The PDK used here is IHP SG13G2 with a modified .lib file: the timing, capacitance and power values were changed, while the .lef, .gds and wire RC files are unchanged. All results below are for the modified .lib, and differ from what the original PDK gives.

--- src/rtl/cpu_ctrl_pkg.sv ---
// ----------------------------------------------------------------------------
// cpu_ctrl_pkg
// Shared types for the CPU control path:
//   BUS_W          - width of the shared CPU data bus (32).
//   fetch_state_t  - states of the instruction-fetch sequencer.
//   ctrl_word_t    - the nine fetch-phase control strobes.
//   decode_state() - Moore output decode: state -> fetch strobes.
// ----------------------------------------------------------------------------
package cpu_ctrl_pkg;

  localparam int BUS_W = 32;

  typedef enum logic [2:0] {
    IDLE     = 3'd0,
    T0       = 3'd1,
    T1       = 3'd2,
    WAIT_MEM = 3'd3,
    T2       = 3'd4,
    EXEC     = 3'd5,
    ERR      = 3'd6
  } fetch_state_t;

  typedef struct packed {
    logic pc_out;
    logic pc_in;
    logic ma_in;
    logic inc4;
    logic c_in;
    logic c_out;
    logic read;
    logic md_out;
    logic ir_in;
  } ctrl_word_t;

  // Each state enables at most one of pc_out / c_out / md_out, so the bus
  // never has two drivers. EXEC, IDLE and ERR leave every strobe low.
  function automatic ctrl_word_t decode_state(input fetch_state_t s);
    ctrl_word_t c;
    c = '0;
    case (s)
      T0: begin
        // PC onto bus: MAR captures it while the ALU forms PC+4 into C.
        c.pc_out = 1'b1;
        c.ma_in  = 1'b1;
        c.inc4   = 1'b1;
        c.c_in   = 1'b1;
      end
      T1: begin
        // C (PC+4) back into PC while the memory read is launched.
        c.c_out = 1'b1;
        c.pc_in = 1'b1;
        c.read  = 1'b1;
      end
      WAIT_MEM: c.read = 1'b1;
      T2: begin
        c.md_out = 1'b1;
        c.ir_in  = 1'b1;
      end
      default: c = '0;
    endcase
    return c;
  endfunction

endpackage

--- src/rtl/fetch_seq.sv ---
// ----------------------------------------------------------------------------
// fetch_seq
// Moore FSM sequencing the instruction-fetch microsteps on the shared CPU bus,
// then handing the bus to the execute controller until exec_done.
//
// Parameters:
//   MEM_TIMEOUT - max WAIT_MEM cycles before the sticky error state (0 = none)
//   TW          - wait counter width, 2^TW > MEM_TIMEOUT
//
// Ports:
//   clk        in   system clock, rising edge
//   rst        in   synchronous reset, active-low
//   start      in   begin fetching (sampled only in IDLE)
//   halt       in   on exec_done: 1 = return to IDLE, 0 = fetch again
//   mem_done   in   read data valid in MDR (sampled in T1 / WAIT_MEM)
//   exec_done  in   execute phase finished (sampled in EXEC)
//   PCout, PCin, MAin, INC4, Cin, Cout, Read, MDout, IRin
//              out  fetch datapath strobes
//   exec_en    out  execute controller owns the bus
//   busy       out  sequencer active (not IDLE, not ERR)
//   err        out  memory timeout, sticky until reset
//   fetch_cnt  out  [31:0] completed fetches (only with FETCH_SEQ_CNT_EN)
//
// Optional feature macro: FETCH_SEQ_CNT_EN adds the fetch_cnt counter/port.
// ----------------------------------------------------------------------------
module fetch_seq
  import cpu_ctrl_pkg::*;
#(
  parameter int MEM_TIMEOUT = 16,
  parameter int TW          = 5
) (
  input  logic clk,
  input  logic rst,
  input  logic start,
  input  logic halt,
  input  logic mem_done,
  input  logic exec_done,
  output logic PCout,
  output logic PCin,
  output logic MAin,
  output logic INC4,
  output logic Cin,
  output logic Cout,
  output logic Read,
  output logic MDout,
  output logic IRin,
  output logic exec_en,
  output logic busy,
  output logic err
`ifdef FETCH_SEQ_CNT_EN
  ,
  output logic [BUS_W-1:0] fetch_cnt
`endif
);

  localparam bit            TIMEOUT_ON  = (MEM_TIMEOUT != 0);
  localparam logic [TW-1:0] TIMEOUT_CNT = TW'(MEM_TIMEOUT);
  localparam logic [TW-1:0] WAIT_MAX    = '1;

  fetch_state_t  state_q, state_d;
  logic [TW-1:0] wait_cnt_q, wait_cnt_d;
  ctrl_word_t    ctrl;

  always_comb begin
    state_d    = state_q;
    wait_cnt_d = wait_cnt_q;
    case (state_q)
      IDLE: if (start) state_d = T0;
      T0:   state_d = T1;
      T1: begin
        if (mem_done) begin
          state_d = T2;
        end else begin
          state_d    = WAIT_MEM;
          wait_cnt_d = TW'(1);
        end
      end
      WAIT_MEM: begin
        // wait_cnt counts WAIT_MEM cycles already spent, so the timeout
        // fires after exactly MEM_TIMEOUT of them.
        if (mem_done) begin
          state_d    = T2;
          wait_cnt_d = '0;
        end else if (TIMEOUT_ON && (wait_cnt_q == TIMEOUT_CNT)) begin
          state_d = ERR;
        end else if (wait_cnt_q != WAIT_MAX) begin
          wait_cnt_d = wait_cnt_q + TW'(1);
        end
      end
      T2:   state_d = EXEC;
      EXEC: if (exec_done) state_d = halt ? IDLE : T0;
      ERR:  state_d = ERR;
      default: begin
        state_d    = IDLE;
        wait_cnt_d = '0;
      end
    endcase
  end

  always_ff @(posedge clk) begin
    if (!rst) begin
      state_q    <= IDLE;
      wait_cnt_q <= '0;
    end else begin
      state_q    <= state_d;
      wait_cnt_q <= wait_cnt_d;
    end
  end

  // Outputs depend only on state_q: no combinational input-to-output path.
  assign ctrl    = decode_state(state_q);
  assign PCout   = ctrl.pc_out;
  assign PCin    = ctrl.pc_in;
  assign MAin    = ctrl.ma_in;
  assign INC4    = ctrl.inc4;
  assign Cin     = ctrl.c_in;
  assign Cout    = ctrl.c_out;
  assign Read    = ctrl.read;
  assign MDout   = ctrl.md_out;
  assign IRin    = ctrl.ir_in;
  assign exec_en = (state_q == EXEC);
  assign err     = (state_q == ERR);
  // ERR reports through err alone; every other output, busy included, is low.
  assign busy    = (state_q != IDLE) && (state_q != ERR);

`ifdef FETCH_SEQ_CNT_EN
  logic [BUS_W-1:0] fetch_cnt_q, fetch_cnt_d;

  // One T2 cycle per completed fetch; natural wrap at 2^32.
  always_comb begin
    fetch_cnt_d = fetch_cnt_q;
    if (state_q == T2) fetch_cnt_d = fetch_cnt_q + BUS_W'(1);
  end

  always_ff @(posedge clk) begin
    if (!rst) fetch_cnt_q <= '0;
    else      fetch_cnt_q <= fetch_cnt_d;
  end

  assign fetch_cnt = fetch_cnt_q;
`endif

endmodule
--- config.mk ---
export PLATFORM = ihp-sg13g2
export DESIGN_NAME = fetch_seq
export DESIGN_NICKNAME = d
export VERILOG_FILES = /design/src/rtl/cpu_ctrl_pkg.sv /design/src/rtl/fetch_seq.sv
export SDC_FILE = /design/constraint.sdc
export NUM_CORES = 1
export LEC_CHECK = 0
export ABC_AREA = 1
export BUFFER_PORTS_ARGS = -buffer_cell sg13g2_buf_2
export CORE_AREA = 20 20 83 86
export DETAILED_ROUTE_END_ITERATION = 10
export DIE_AREA = 0 0 103 106
export LIB_FILES = /design/modified/sg13g2_stdcell_typ_1p20V_25C.lib
export PLACE_DENSITY = 0.57
export REMOVE_ABC_BUFFERS = 1
export SYNTH_ARGS = -nofsm -noshare
export SYNTH_HDL_FRONTEND = slang
export SYNTH_SLANG_ARGS = --single-unit
--- constraint.sdc ---
create_clock -name clk -period 1.4 [get_ports clk]
set_clock_uncertainty 0.05 [all_clocks]
set_input_delay 0.28 -clock clk [delete_from_list [all_inputs] [get_ports clk]]
set_output_delay 0.28 -clock clk [all_outputs]
set_load 0.01 [all_outputs]
--- ihp-sg13g2_excerpts/config.mk ---
# Excerpt of ihp-sg13g2/config.mk
# The design's config.mk overrides what is set with ?=.
export DONT_USE_CELLS += \
sg13g2_lgcp_1 \
sg13g2_sighold \
sg13g2_slgcp_1 \
sg13g2_dfrbp_2
export CORE_MARGIN ?= 17.5
export PLACE_DENSITY ?= 0.65
export MIN_ROUTING_LAYER    ?= Metal2
export MAX_ROUTING_LAYER    ?= Metal5
--- ihp-sg13g2_excerpts/tech.lef ---
# Excerpt of ihp-sg13g2/lef/sg13g2_tech.lef
LAYER Metal1
  TYPE ROUTING ;
  DIRECTION HORIZONTAL ;
  PITCH 0.42 ;
  WIDTH 0.16 ;
END Metal1
LAYER Metal2
  TYPE ROUTING ;
  DIRECTION VERTICAL ;
  PITCH 0.48 ;
  WIDTH 0.20 ;
END Metal2
LAYER Metal3
  TYPE ROUTING ;
  DIRECTION HORIZONTAL ;
  PITCH 0.42 ;
  WIDTH 0.20 ;
END Metal3
LAYER Metal4
  TYPE ROUTING ;
  DIRECTION VERTICAL ;
  PITCH 0.48 ;
  WIDTH 0.20 ;
END Metal4
LAYER Metal5
  TYPE ROUTING ;
  DIRECTION HORIZONTAL ;
  PITCH 0.42 ;
  WIDTH 0.20 ;
END Metal5
# Excerpt of ihp-sg13g2/lef/sg13g2_stdcell.lef
SITE CoreSite
  CLASS CORE ;
  SIZE 0.48 BY 3.78 ;
END CoreSite
--- ihp-sg13g2_excerpts/setRC.tcl ---
# Excerpt of ihp-sg13g2/setRC.tcl
# Resistance in kohm and capacitance in pF, per um of wire. Final timing uses extracted values instead.
set_layer_rc -layer Metal2 -resistance 2.53519E-03 -capacitance 1.69121E-04
set_layer_rc -layer Metal3 -resistance 1.54329E-03 -capacitance 1.82832E-04
set_layer_rc -layer Metal4 -resistance 6.31424E-04 -capacitance 1.66454E-04
set_layer_rc -layer Metal5 -resistance 6.84051E-04 -capacitance 8.57431E-05
set_wire_rc -signal -resistance 2.07259E-03 -capacitance 1.73072E-04
set_wire_rc -clock -resistance 2.48603E-03 -capacitance 1.44812E-04
--- ihp-sg13g2_excerpts/modified/cells.lib ---
/* modified .lib: these are not the original PDK's values */
/* Excerpt of the modified library that the flow read. It holds, for a selection of cell families,
   the type with the most instances after synthesis of run 1. Some cells of the worst setup path
   after synthesis of run 1 are included. Delay tables are given for some arcs of that path, cut to
   the rows and columns near its slews and loads. The other tables are samples, cut to their first
   index points. Other cells, attributes and tables are omitted. */
/* /design/modified/sg13g2_stdcell_typ_1p20V_25C.lib (modified) */
library (sg13g2_stdcell_typ_1p20V_25C) {
  delay_model : table_lookup;
  capacitive_load_unit (1,pf);
  leakage_power_unit : "1pW";
  time_unit : "1ns";
  voltage_unit : "1V";
  input_threshold_pct_fall : 50;
  input_threshold_pct_rise : 50;
  nom_voltage : 1.2;
  output_threshold_pct_fall : 50;
  output_threshold_pct_rise : 50;
  slew_lower_threshold_pct_fall : 20;
  slew_lower_threshold_pct_rise : 20;
  slew_upper_threshold_pct_fall : 80;
  slew_upper_threshold_pct_rise : 80;
  power_lut_template (POWER_7x7ds1) {
    variable_1 : input_transition_time;
    variable_2 : total_output_net_capacitance;
  }
  lu_table_template (TIMING_DELAY_7x7ds1) {
    variable_1 : input_net_transition;
    variable_2 : total_output_net_capacitance;
  }
  power_lut_template (passive_POWER_7x1ds1) {
    variable_1 : input_transition_time;
  }
  cell (sg13g2_a21oi_1) {
    area : 9.072;
    cell_leakage_power : 77.8444;
    pin (Y) {
      direction : "output";
      function : "!((A1*A2)+B1)";
      max_capacitance : 0.3;
      timing () {
        related_pin : "A1";
        timing_sense : negative_unate;
        timing_type : combinational;
        cell_rise (TIMING_DELAY_7x7ds1) {
          index_1 ("0.0186, 0.0966");
          index_2 ("0.001, 0.0234, 0.039");
          values ( \
            "0.0797473, 0.303795, 0.456851", \
            "0.123501, 0.358975, 0.512752" \
          );
        }
      }
    }
    pin (A1) {
      direction : "input";
      capacitance : 0.00256183;
    }
    pin (A2) {
      direction : "input";
      capacitance : 0.00259207;
    }
    pin (B1) {
      direction : "input";
      capacitance : 0.00244655;
    }
  }
  cell (sg13g2_buf_1) {
    area : 7.2576;
    cell_leakage_power : 46.3331;
    pin (X) {
      direction : "output";
      function : "A";
      max_capacitance : 0.3;
      timing () {
        related_pin : "A";
        timing_sense : positive_unate;
        timing_type : combinational;
        cell_rise (TIMING_DELAY_7x7ds1) {
          index_1 ("0.0186, 0.0966, 0.174");
          index_2 ("0.001, 0.0234");
          values ( \
            "0.0790244, 0.183351", \
            "0.131929, 0.237273", \
            "0.165023, 0.271539" \
          );
        }
      }
    }
    pin (A) {
      direction : "input";
      capacitance : 0.00239919;
    }
  }
  cell (sg13g2_dfrbpq_1) {
    area : 48.9888;
    cell_leakage_power : 219.522;
    pin (Q) {
      direction : "output";
      function : "IQ";
      max_capacitance : 0.3;
      timing () {
        related_pin : "CLK";
        timing_sense : non_unate;
        timing_type : rising_edge;
        cell_rise (TIMING_DELAY_7x7ds1) {
          index_1 ("0.0186, 0.0966");
          index_2 ("0.0234, 0.039, 0.0648");
          values ( \
            "0.303532, 0.362875, 0.461337", \
            "0.355792, 0.415294, 0.513265" \
          );
        }
      }
    }
    pin (CLK) {
      direction : "input";
      capacitance : 0.00276968;
      internal_power () {
        rise_power (passive_POWER_7x1ds1) {
          index_1 ("0.0186, 0.0966");
          values ( \
            "0.0142504, 0.013752" \
          );
        }
      }
    }
    pin (D) {
      direction : "input";
      capacitance : 0.00141962;
    }
    pin (RESET_B) {
      direction : "input";
      capacitance : 0.00508666;
    }
    ff (IQ,IQN) {
      clear : "RESET_B'";
      clocked_on : "CLK";
      next_state : "D";
    }
  }
  cell (sg13g2_inv_1) {
    area : 5.4432;
    cell_leakage_power : 34.6518;
    pin (Y) {
      direction : "output";
      function : "!(A)";
      max_capacitance : 0.3;
    }
    pin (A) {
      direction : "input";
      capacitance : 0.00223661;
    }
  }
  cell (sg13g2_inv_2) {
    area : 7.2576;
    pin (Y) {
      direction : "output";
      function : "!(A)";
      max_capacitance : 0.6;
      timing () {
        related_pin : "A";
        timing_sense : negative_unate;
        timing_type : combinational;
        cell_fall (TIMING_DELAY_7x7ds1) {
          index_1 ("0.0186, 0.0966, 0.174");
          index_2 ("0.001, 0.0468");
          values ( \
            "0.0228397, 0.0946003", \
            "0.0451679, 0.154769", \
            "0.0567101, 0.199571" \
          );
        }
      }
    }
    pin (A) {
      direction : "input";
      capacitance : 0.00442641;
    }
  }
  cell (sg13g2_nand2b_1) {
    area : 9.072;
    pin (Y) {
      direction : "output";
      function : "!(!A_N*B)";
      max_capacitance : 0.3;
      timing () {
        related_pin : "A_N";
        timing_sense : positive_unate;
        timing_type : combinational;
        cell_rise (TIMING_DELAY_7x7ds1) {
          index_1 ("0.0186, 0.0966, 0.174, 0.3294");
          index_2 ("0.001, 0.0234, 0.039");
          values ( \
            "0.0744886, 0.168115, 0.23035", \
            "0.122181, 0.216624, 0.279126", \
            "0.152259, 0.247566, 0.30997", \
            "0.194642, 0.293151, 0.355429" \
          );
        }
      }
    }
    pin (A_N) {
      direction : "input";
      capacitance : 0.00159195;
    }
    pin (B) {
      direction : "input";
      capacitance : 0.00214801;
    }
  }
  cell (sg13g2_nand3_1) {
    area : 9.072;
    cell_leakage_power : 33.1302;
    pin (Y) {
      direction : "output";
      function : "!(A*B*C)";
      max_capacitance : 0.3;
      internal_power () {
        related_pin : "C";
        rise_power (POWER_7x7ds1) {
          index_1 ("0.0186, 0.0966, 0.174");
          index_2 ("0.001, 0.0234, 0.039");
          values ( \
            "0.00260777, 0.00262099, 0.00257706", \
            "0.00237236, 0.00250268, 0.00249626", \
            "0.00243877, 0.00244014, 0.00247539" \
          );
        }
      }
    }
    pin (A) {
      direction : "input";
      capacitance : 0.00204464;
    }
    pin (B) {
      direction : "input";
      capacitance : 0.00213674;
    }
    pin (C) {
      direction : "input";
      capacitance : 0.00211521;
    }
  }
  cell (sg13g2_nor2_1) {
    area : 7.2576;
    cell_leakage_power : 33.9986;
    pin (Y) {
      direction : "output";
      function : "!(A+B)";
      max_capacitance : 0.3;
      internal_power () {
        related_pin : "B";
        rise_power (POWER_7x7ds1) {
          index_1 ("0.0186, 0.0966");
          index_2 ("0.001, 0.0234, 0.039");
          values ( \
            "0.00203968, 0.00242118, 0.00242347", \
            "0.00196351, 0.00218989, 0.00222233" \
          );
        }
      }
    }
    pin (A) {
      direction : "input";
      capacitance : 0.0031319;
    }
    pin (B) {
      direction : "input";
      capacitance : 0.00300663;
    }
  }
  cell (sg13g2_nor2_2) {
    area : 10.8864;
    pin (Y) {
      direction : "output";
      function : "!(A+B)";
      max_capacitance : 0.3;
      timing () {
        related_pin : "B";
        timing_sense : negative_unate;
        timing_type : combinational;
        cell_rise (TIMING_DELAY_7x7ds1) {
          index_1 ("0.0186, 0.0966, 0.174");
          index_2 ("0.001, 0.0234");
          values ( \
            "0.0378943, 0.121167", \
            "0.0629336, 0.162555", \
            "0.0758181, 0.197168" \
          );
        }
      }
    }
    pin (A) {
      direction : "input";
      capacitance : 0.00597742;
    }
    pin (B) {
      direction : "input";
      capacitance : 0.00577245;
    }
  }
  cell (sg13g2_nor2b_1) {
    area : 9.072;
    pin (Y) {
      direction : "output";
      function : "!(A+!B_N)";
      max_capacitance : 0.3;
      timing () {
        related_pin : "B_N";
        timing_sense : positive_unate;
        timing_type : combinational;
        cell_rise (TIMING_DELAY_7x7ds1) {
          index_1 ("0.0186, 0.0966");
          index_2 ("0.001, 0.0234");
          values ( \
            "0.0877065, 0.247903", \
            "0.128623, 0.289122" \
          );
        }
      }
    }
    pin (A) {
      direction : "input";
      capacitance : 0.00301118;
    }
    pin (B_N) {
      direction : "input";
      capacitance : 0.00233391;
    }
  }
  cell (sg13g2_o21ai_1) {
    area : 9.072;
    cell_leakage_power : 60.7872;
    pin (Y) {
      direction : "output";
      function : "!((A1+A2)*B1)";
      max_capacitance : 0.3;
      timing () {
        related_pin : "A1";
        timing_sense : negative_unate;
        timing_type : combinational;
        cell_rise (TIMING_DELAY_7x7ds1) {
          index_1 ("0.0186, 0.0966, 0.174");
          index_2 ("0.001, 0.0234, 0.039");
          values ( \
            "0.0695152, 0.232572, 0.344223", \
            "0.0991622, 0.266273, 0.378219", \
            "0.118439, 0.295116, 0.407471" \
          );
        }
      }
    }
    pin (A1) {
      direction : "input";
      capacitance : 0.00360756;
    }
    pin (A2) {
      direction : "input";
      capacitance : 0.00357444;
    }
    pin (B1) {
      direction : "input";
      capacitance : 0.0034343;
    }
  }
  cell (sg13g2_tiehi) {
    area : 7.2576;
    cell_leakage_power : 26.7104;
    pin (L_HI) {
      direction : "output";
      function : "1";
    }
  }
}
The following results are with the modified .lib, not the original.
-- The excerpt's cells in the synthesized netlist of run 1
- cells by type (library cell ; number ; area of all instances (um^2)):
    nor2_1 ; 16 ; 116.1
    inv_1 ; 9 ; 49.0
    dfrbpq_1 ; 8 ; 391.9
    nand3_1 ; 8 ; 72.6
    nor2b_1 ; 8 ; 72.6
    nand2b_1 ; 6 ; 54.4
    buf_1 ; 5 ; 36.3
    a21oi_1 ; 3 ; 27.2
    nor2_2 ; 2 ; 21.8
    inv_2 ; 2 ; 14.5
    o21ai_1 ; 1 ; 9.1
    tiehi ; 1 ; 7.3
    types not in the excerpt (9) ; 25 ; 252.2
    all cells ; 94 ; 1124.9

-- Slew, load and delay along the worst setup path after synthesis of run 1
OpenSTA, ideal clock, no wires.
- kind: flip-flop to flip-flop
- clock arrival at the launching flip-flop: 0.0000 ns
- arc by arc (library cell ; timing arc ; transitions ; input transition (ns) ; fanout ; output load (pF) ; cell delay (ns) ; arrival at the output (ns)):
    dfrbpq_1 ; CLK->Q ; rise->rise ; 0.0000 ; 8 ; 0.0234 ; 0.2913 ; 0.2913
    inv_2 ; A->Y ; rise->fall ; 0.1416 ; 1 ; 0.0056 ; 0.0649 ; 0.3561
    nor2_2 ; B->Y ; fall->rise ; 0.0456 ; 2 ; 0.0140 ; 0.0983 ; 0.4545
    nand2_2 ; A->Y ; rise->fall ; 0.0992 ; 2 ; 0.0076 ; 0.0955 ; 0.5499
    nor2_2 ; B->Y ; fall->rise ; 0.0704 ; 7 ; 0.0178 ; 0.1252 ; 0.6751
    nand2b_1 ; A_N->Y ; rise->rise ; 0.1179 ; 2 ; 0.0062 ; 0.1526 ; 0.8277
    nand2_2 ; A->Y ; rise->fall ; 0.0587 ; 3 ; 0.0085 ; 0.0812 ; 0.9089
    nor2_1 ; A->Y ; fall->rise ; 0.0637 ; 1 ; 0.0024 ; 0.0779 ; 0.9868
    nor2b_1 ; B_N->Y ; rise->rise ; 0.0538 ; 1 ; 0.0014 ; 0.1091 ; 1.0959
- data arrival time: 1.0959 ns
- data required time: 1.1812 ns
- setup slack: 0.0853 ns

The following results are with the modified .lib, not the original.
==> metrics, run 1 <==
status=finished with violations; failing checks=negative setup slack; Vias=approximately 670; Crit path largest cell delay=0.31 ns; Die Y=106 um; Worst Hold Class=in2reg; slowest stage cell, crit path=dfrbpq_2; worst setup margin=-0.0993 ns; Pleak=63.1 nW; Overflow after GRT=0; routed wire length=2610 um; Ports=18; VDD IR-drop max=4.22 mV; fraction of layout cells with a size suffix above 1=47.4%; Final nets=143; CP startpoint=state_q[1]$_SDFFE_PN0P_; full die area=10,900 um^2; sequential area share after synthesis=34.8%; Yosys cell types=21; XOR/XNOR Fraction of Synth Area=0%; Mapped Area=roughly 1100 um^2; first-pass GRT wire length=4080 um; CP Class=reg2out; DR vias/cell=around 5.0; CTS tree=built; wl on Metal2=between 1500 and 2000 um; Antenna Cells=0; CTS clk-pin slew, worst paths=around 0.080 ns; synth warn=1; most frequent cells in the layout=buf_2 (25), buf_1 (14), nor2_2 (12), inv_1 (9); H-tree depth=1; Placed Cells=roughly 120; crit share post-route=107%; most common cell after layout, fill and taps aside=buf_2; Period minus WS final=around 1.5 ns; max_cap viols=0; post-synthesis compound-gate area fraction=3.23%; Setup crit end kind=output pin; Initial Util=29.8%; CP cell instances=buf_2 > nor3_2 > buf_2; main combinational cell family by area after synthesis=simple AND/OR/NAND/NOR gates; initial antenna violation count=0; CTS Sinks=8; Synth Instances=94; max-fanout violation count=0; cells on worst reg2reg path=8; multiplexer share of the synthesized area=0%; most used flip-flop cell after synthesis=dfrbpq_1; HP Start=rst; row cnt=16; Non-Filler Instances=135; largest net degree at the start of global routing=8; crit-path max FO=6; Hold Crit Depth=3; FF-to-FF Start=state_q[1]$_SDFFE_PN0P_; TritonRoute pass-1 iters=4; required time worst endpoint=between 1 and 1.5 ns; Avg Cell Area, Syn=12.0 um^2; Metal3 Routed Length=947 um; Fin. Hold Viols=0; tap cell count=0; Pins Over Slew Limit=0; Root Driver=buf_2; crit path launch type=flop; HPWL after DPL=1840 um; Clock Latency Late Sink=~0.26 ns; post-route ant nets=0; Clock Tree Buf Depth=2; setup violators final=14; Post-route DRC=0; worst-margin pin slew=0.214 ns; CP dominant cell by count=buf_2; Metal4 WL post-DR=55 um; Area Overhead vs Synth=41.3%; RSZ-0062 raised after global routing=yes; Peak Freq=667 MHz; TritonCTS Buffers=3; Power Dens Cells=888 nW/um^2; core area=3770 um^2; post-synthesis simple-gate area fraction=50.2%; CP arrival=1.17 ns; GRT Util Overall=3.44%; vias in the first global route=679; Wirelength per Cell=between 15 and 20 um; DR iter-0 viols=between 50 and 60; Placer Congestion=0.480; Relative slew margins=91.5%; Layout Utilization=42.1%; flops & latches, synth=8; buffers added on ports=17; Die X=103 um
==> per-layer routing <==
metal	share of wire, %	vias to the layer above	GRT usage (%)
Metal5	0	-	0
Metal4	2.1	0	0
Metal3	36	14	4.25
Metal2	61	289	10.5
Metal1	-	369	-
==> cells by family after synthesis <==
group / after synthesis
and+or+nand+nor: 63
buffers and inverters: 18
DFF: 8
AOI/OAI and AO/OA: 4
other: 1
==> report_power, final <==
part / total, mW / internal (mW) / switching (mW)
logic: 0.730 / 0.395 / 0.336
clock network: 0.117 / 0.0679 / 0.0493
registers: 0.564 / 0.513 / 0.0503
==> cell usage after synthesis (3+ instances only) <==
master,number,area [um^2]
a21oi_1,3,27.2
buf_1,5,36.3
dfrbpq_1,8,392
inv_1,9,49.0
nand2_1,6,43.5
nand2_2,3,32.7
nand2b_1,6,54.4
nand3_1,8,72.6
nor2_1,16,116
nor2b_1,8,72.6
nor3_1,9,81.6
==> layout make-up <==
| cell class | instances | area (um^2) |
|---|---|---|
| inverters | 12 | 81.6 |
| fillers | 268 | 2180 |
| multi-input cells | 67 | 704 |
| tie cells | 8 | 58.1 |
| flip-flops and latches | 8 | 403 |
| repair buffers | 37 | 316 |
| clock buffers | 3 | 27.2 |
==> critical path: cells and delay by family (launching register included) <==
kind / cells / cell delay (ns)
flip-flops: 1 / 0.31
buffers and inverters: 2 / 0.40
AND/OR/NAND/NOR: 1 / 0.20
==> final timing paths <==
path	end	slack, ns
worst max-delay path	MAin	-0.1
worst min register to register	wait_cnt_q[2]$_SDFFE_PN0P_	0.47
worst max register to register	wait_cnt_q[0]$_SDFFE_PN0P_	-0.07
worst min-delay path	wait_cnt_q[1]$_SDFFE_PN0P_	0.23
==> repair_timing <==
action,CTS,global route
pin swaps,4,6
hold buffers,0,0
setup endpoints to repair,17,19
resized for setup,18,15
setup buffers,6,3
==> through the flow <==
step,hold slack (ns),power (mW),TNS [ns],instance area [um^2],setup slack (ns)
3_3_place_gp,0.454,1.13,-0.0506,1370,-0.0179
6_report,0.227,1.41,-0.681,1590,-0.0993
2_1_floorplan,0.351,0.834,0,1120,0.00235
5_1_grt,0.204,1.50,-2.59,1590,-0.192
4_1_cts,0.212,1.34,-0.317,1500,-0.0532
3_5_place_dp,0.459,1.12,-0.0454,1370,-0.0241
==> registers in the layout (all words and copies together), names as in the netlist <==
name,count
wait_cnt_q,5
state_q,3
Power figures use the tool's default switching activity.
==> inputs of run 2 (changes only) <==
CORE_AREA = 18 18 81 84   (was 20 20 83 86)
DIE_AREA = 0 0 99 102   (was 0 0 103 106)
TNS_END_PERCENT = 20   (was not set)
The following results are with the modified .lib, not the original.
==> run 2 against run 1 <==
Effect of this change: the run still ends with negative setup slack unresolved; register-to-register slack hardly changed; total power decreased by 5.1%; critical endpoint unchanged; clock power hardly changed; combinational power decreased by 9.0%; via count shrank 3.4%.
==> metrics, run 2 (same netlist as run 1, synthesis figures left out) <==
most frequent cells in the layout=buf_2 (21), buf_1 (14), nor2_1 (12), inv_1 (9); Worst Hold Class=in2reg; fraction of layout cells with a size suffix above 1=35.9% (-12 points); Initial Util=28.1% (-1.8 points); RSZ-0062 raised after global routing=yes; GRT Util Overall=3.32% (-0.12 points); Placer Congestion=0.436 (-9.3%); initial antenna violation count=0 (unchanged); CTS Sinks=8 (unchanged); core area=4010 um^2 (+6.2%); minimum hold slack=0.224 ns (-0.00287 ns); tap cell count=0 (unchanged); Largest Register=wait_cnt_q; Area Overhead vs Synth=33.9%; switching power=0.394 mW (-9.6%); Post-route DRC=0 (unchanged); Fin. Hold Viols=0 (unchanged); full die area=10,100 um^2 (-7.5%); status=finished with violations; Die X=99 um (-3.9%); max_cap viols=0 (unchanged); VDD IR-drop max=2.35 mV (-44%); buffers added on ports=17 (unchanged); CTS clk-pin slew, worst paths=0.08 ns (about the same); post-route cell area=1510 um^2 (-5.3%); worst setup margin=-0.0907 ns (+0.00856 ns); post-route ant nets=0 (unchanged); CP Class=reg2out; TritonRoute pass-1 iters=4 (unchanged); Layout Utilization=37.6% (-4.6 points); Ports=18 (unchanged); crit share post-route=106% (-0.61 points); max-fanout violation count=0 (unchanged); hold buffer count at CTS=0 (unchanged); Final nets=139 (-2.8%); crit-path max FO=7 (+1); required time worst endpoint=1.07 ns (about the same); worst-margin pin slew=0.223 ns (+0.00857 ns); Pleak=72.8 nW (+15%); CP arrival=1.16 ns (about the same); TritonCTS Buffers=3 (unchanged); Vias=649 (-3.4%); Period minus WS final=1.49 ns (-0.00856 ns); Setup crit end kind=output pin; Root Driver=buf_2; top flop regs=wait_cnt_q x5, state_q x3; Peak Freq=671 MHz (+0.57%); clock share of power=8.9% (+0.6 points); most common cell after layout, fill and taps aside=buf_2; Pint=0.945 mW (-3.1%); Sequential Power Share=41.5% (+1.6 points); vias in the first global route=626 (-7.8%); number of fill cells=283 (+5.6%); row cnt=17 (+1); Relative slew margins=91.1% (-0.34 points); routed wire length=2240 um (-14%); H-tree depth=1 (unchanged); DR iter-0 viols=57 (+5.6%); Largest register FFs=5 (unchanged); Clock Latency Late Sink=0.26 ns (about the same); Power Dens Cells=889 nW/um^2 (+0.15%); crit path launch type=flop; CTS tree=built; Overflow after GRT=0 (unchanged); Pins Over Slew Limit=0 (unchanged); largest net degree at the start of global routing=8 (unchanged); combinational share of power=49.6% (-2.2 points); total negative slack=-0.715 ns (-0.0346 ns); Die Y=102 um (-3.8%); Antenna Cells=0 (unchanged); setup slack at placement=-0.0618 ns (-0.0376 ns); DP Area=1340 um^2 (-1.6%); failing checks=negative setup slack; Clock Tree Buf Depth=2 (unchanged); first-pass GRT wire length=3760 um (-7.9%); switching portion of total power=29.4% (-1.5 points); Wirelength per Cell=17.1 um (-11%); DR vias/cell=4.95 (-0.47%); HPWL after DPL=1830 um (-0.17%); setup violators final=13 (-1)
==> run 2: final timing paths <==
| path | to | cells after the start | startpoint | slack (ns) |
|---|---|---|---|---|
| worst max-delay path | MAin | 3 | state_q[1]$_SDFFE_PN0P_ | -0.09 |
| worst min-delay path | wait_cnt_q[0]$_SDFFE_PN0P_ | 3 | rst | 0.22 |
| worst max register to register | wait_cnt_q[0]$_SDFFE_PN0P_ | 8 | state_q[1]$_SDFFE_PN0P_ | -0.06 |
| worst min register to register | wait_cnt_q[1]$_SDFFE_PN0P_ | 2 | wait_cnt_q[1]$_SDFFE_PN0P_ | 0.42 |
==> run 2: area by class of cell <==
cell class / count / area, um^2 / area share (%)
inverters: 12 / 74.4 / 4.94
repair buffers: 33 / 288 / 19.2
clock buffers: 3 / 27.2 / 1.81
multi-input cells: 67 / 660 / 43.9
flip-flops and latches: 8 / 397 / 26.4
tie cells: 8 / 58.1 / 3.86
==> run 2: worst max-delay path, cell delays in order (launching register included) <==
cell,delay [ns]
dfrbpq_2,0.33
buf_1,0.16
nor3_2,0.19
buf_2,0.23
==> run 2: per-layer routing <==
| metal | GRT usage [%] | wire (um) | vias to the layer above | part of all wire, % |
|---|---|---|---|---|
| Metal5 | 0 | 0 | - | 0 |
| Metal4 | 0 | 34 | 0 | 1.5 |
| Metal2 | 8.18 | 1170 | 277 | 52 |
| Metal3 | 5.35 | 1040 | 10 | 46 |
| Metal1 | - | - | 362 | - |
==> run 2: per-stage QoR <==
| step | power, mW | cells |
|---|---|---|
| 6_report | 1.34 | 131 |
| 5_1_grt | 1.43 | 131 |
| 4_1_cts | 1.31 | 124 |
| 3_5_place_dp | 1.12 | 121 |
| 3_3_place_gp | 1.11 | 121 |
| 2_1_floorplan | 0.834 | 95 |
==> run 2: what timing repair did <==
action,in CTS,in global routing
pin swaps,5,6
setup buffers,1,7
gates resized for setup,13,4
gates cloned,0,0
endpoints found under the setup margin,17,20
==> run 2: power groups by stage <==
stage / sequential [mW] / clock, mW / combinational, mW
finish: 0.556 / 0.119 / 0.664
global route: 0.564 / 0.136 / 0.734
CTS: 0.557 / 0.123 / 0.633
detailed placement: 0.552 / 0 / 0.564
global placement: 0.553 / 0 / 0.559
floorplan: 0.544 / 0 / 0.290
==> inputs of run 3 (changes only) <==
PLACE_DENSITY = 0.59   (was 0.57)
clock period = 1.24 ns   (was 1.4 ns; I/O delays follow)
The following results are with the modified .lib, not the original.
==> run 3 against run 2 <==
Effect of this change: worst setup slack worse by 0.16 ns; critical path depth increased by 5; non-clock buffer count is 13 higher; clock power increased by 18%; global-route usage is 0.45 points higher; total power up 26%; final area rose by 9.8%; combinational power up 38%; the run still ends with negative setup slack unresolved; flip-flop and latch count unchanged; wire length is 24% higher; register-to-register slack got worse by 0.19 ns.
==> metrics, run 3 (same netlist as run 1, synthesis figures left out) <==
status=finished with violations; failing checks=negative setup slack; Fin. Hold Viols=0 (unchanged); max-fanout violation count=0 (unchanged); Largest register FFs=5 (unchanged); Initial Util=28.1% (unchanged); Die Y=102 um (unchanged); crit path launch type=flop; cells on worst reg2reg path=8 (unchanged); Metal4 usage=0.141% (+0.14 points); crit-path max FO=7 (unchanged); tap cell count=0 (unchanged); worst setup margin=-0.255 ns (-0.164 ns); Setup crit end kind=flop; Peak Freq=669 MHz; top flop regs=wait_cnt_q x5, state_q x3; CP startpoint=state_q[1]$_SDFFE_PN0P_; HPWL after DPL=2030 um (+11%); setup violators final=20 (+7); full die area=10,100 um^2 (unchanged); DR vias/cell=4.99 (+0.78%); hold buffer count at CTS=0 (unchanged); buffers added on ports=17 (unchanged); total negative slack=-3.85 ns (-3.14 ns); number of fill cells=285 (+0.71%); GR Util Metal3=5.91% (+0.56 points); minimum hold slack=0.204 ns (-0.0203 ns); Hold Crit Depth=3 (unchanged); Vias=719 (+11%); Metal4 WL post-DR=110 um (+220%); Layout Utilization=41.2% (+3.7 points); vias in the first global route=706 (+13%); Placed Cells=131 (+8.3%); VDD IR-drop max=4.16 mV (+77%); multi-input logic area=679 um^2 (+2.7%); Clock Latency Late Sink=0.27 ns (about the same); GRT Util Overall=3.77% (+0.45 points); Ports=18 (unchanged); Overflow after GRT=0 (unchanged); Placer Congestion=0.436 (unchanged); Worst Hold Class=in2reg; Metal2 Track Usage GR=9.36% (+1.2 points); CP arrival=1.55 ns (+0.39 ns); Relative slew margins=90.7% (-0.45 points); sink of the worst hold path=wait_cnt_q[1]$_SDFFE_PN0P_; TritonCTS Buffers=3 (unchanged); Crit path largest cell delay=0.34 ns (about the same); core area=4010 um^2 (unchanged); first-pass GRT wire length=4230 um (+13%); post-route cell area=1650 um^2 (+9.8%); DR iter-0 viols=53 (-7.0%); CTS clk-pin slew, worst paths=0.09 ns (about the same); Post-route DRC=0 (unchanged); CTS tree=built; H-tree depth=1 (unchanged); row cnt=17 (unchanged); post-route ant nets=0 (unchanged); TritonRoute pass-1 iters=4 (unchanged); most frequent cells in the layout=buf_2 (23), buf_1 (23), nor2_2 (9), nor2_1 (9); FF-to-FF Start=state_q[1]$_SDFFE_PN0P_; crit share post-route=121%; Non-Filler Instances=144 (+9.9%); Pins Over Slew Limit=0 (unchanged); CP cell instances=inv_2 > nor2_2 > nand2_2 > nor2_2 > nor2b_2 > nor2_1 > nand2_1 > nor2b_1; max_cap viols=0 (unchanged); RSZ-0062 raised after global routing=yes; HP Start=rst; Area Overhead vs Synth=46.9%; Clock Tree Buf Depth=2 (unchanged); Largest Register=wait_cnt_q; required time worst endpoint=1.30 ns (+0.23 ns); DP Area=1420 um^2 (+5.4%); Antenna Cells=0 (unchanged); Root Driver=buf_2; Die X=99 um (unchanged); Period minus WS final=1.49 ns; largest net degree at the start of global routing=8 (unchanged); sequential cell area=403 um^2 (+1.4%); worst-margin pin slew=0.234 ns (+0.0113 ns); fraction of layout cells with a size suffix above 1=41.7% (+5.8 points); CP bufs+invs=1 (-1); initial antenna violation count=0 (unchanged); Metal3 Routed Length=1220 um (+18%); Power Dens Cells=1020 nW/um^2 (+15%); CTS Sinks=8 (unchanged); Wirelength per Cell=19.3 um (+13%); R2R setup slack=-0.25 ns (-0.19 ns); GRT Max-Usage Layer=Metal2; Final nets=152 (+9.4%); wl on Metal2=1440 um (+23%); CP Class=reg2reg; slowest stage cell, crit path=dfrbpq_2; CP dominant cell by count=nor2_2; largest delay contributor family on the critical path=simple AND/OR/NAND/NOR gates; Worst R2R End=wait_cnt_q[0]$_SDFFE_PN0P_; routed wire length=2780 um (+24%); Pleak=68.3 nW (-6.1%)
-- run 3: cell types whose count changed in the layout (fill, tap and decap cells not counted), sizes merged --
cell,delta
buf,+13
-- run 3: final cells by class --
type	instances	area share (%)
Tie cell	8	3.51
Timing Repair Buffer	46	24.8
Multi-Input combinational cell	67	41.1
Clock buffer	3	1.65
Inverter	12	4.61
Sequential cell	8	24.4
-- run 3: what timing repair did --
| item | CTS | global route |
|---|---|---|
| setup buffers | 6 | 4 |
| resized for setup | 20 | 10 |
| hold endpoints to repair | 0 | 0 |
| pin swaps | 8 | 7 |
| setup endpoints to repair | 20 | 20 |
-- run 3: report_power, final --
part / switching [mW] / internal (mW)
Sequential: 0.0567 / 0.578
Clock: 0.0626 / 0.0770
Combinational: 0.393 / 0.520
-- run 3: metal layers --
metal	vias to the layer above	share of wire [%]
Metal3	21	44
Metal4	0	4.0
Metal2	310	52
Metal1	388	-
Metal5	-	0
-- run 3: worst max-delay path by stage --
| stage | to | slack (ns) | cells after the start |
|---|---|---|---|
| finish | wait_cnt_q[0]$_SDFFE_PN0P_ | -0.25 | 8 |
| global route | wait_cnt_q[0]$_SDFFE_PN0P_ | -0.37 | 8 |
| CTS | PCin | -0.21 | 4 |
| detailed placement | wait_cnt_q[2]$_SDFFE_PN0P_ | -0.21 | 8 |
| global placement | wait_cnt_q[0]$_SDFFE_PN0P_ | -0.18 | 7 |
| floorplan | state_q[1]$_SDFFE_PN0P_ | -0.16 | 3 |
-- run 3: stage by stage --
| stage | power [mW] | setup WS (ns) |
|---|---|---|
| 5_1_grt | 1.79 | -0.372 |
| 3_3_place_gp | 1.33 | -0.183 |
| 6_report | 1.69 | -0.255 |
| 3_5_place_dp | 1.34 | -0.207 |
| 4_1_cts | 1.61 | -0.211 |
| 2_1_floorplan | 0.942 | -0.158 |
-- run 3: worst reg2reg max path: cells and delay by family, from the launching register on --
family	cells	stage delay, ns
and+or+nand+nor	7	0.90
DFF	1	0.34
buffers and inverters	1	0.06
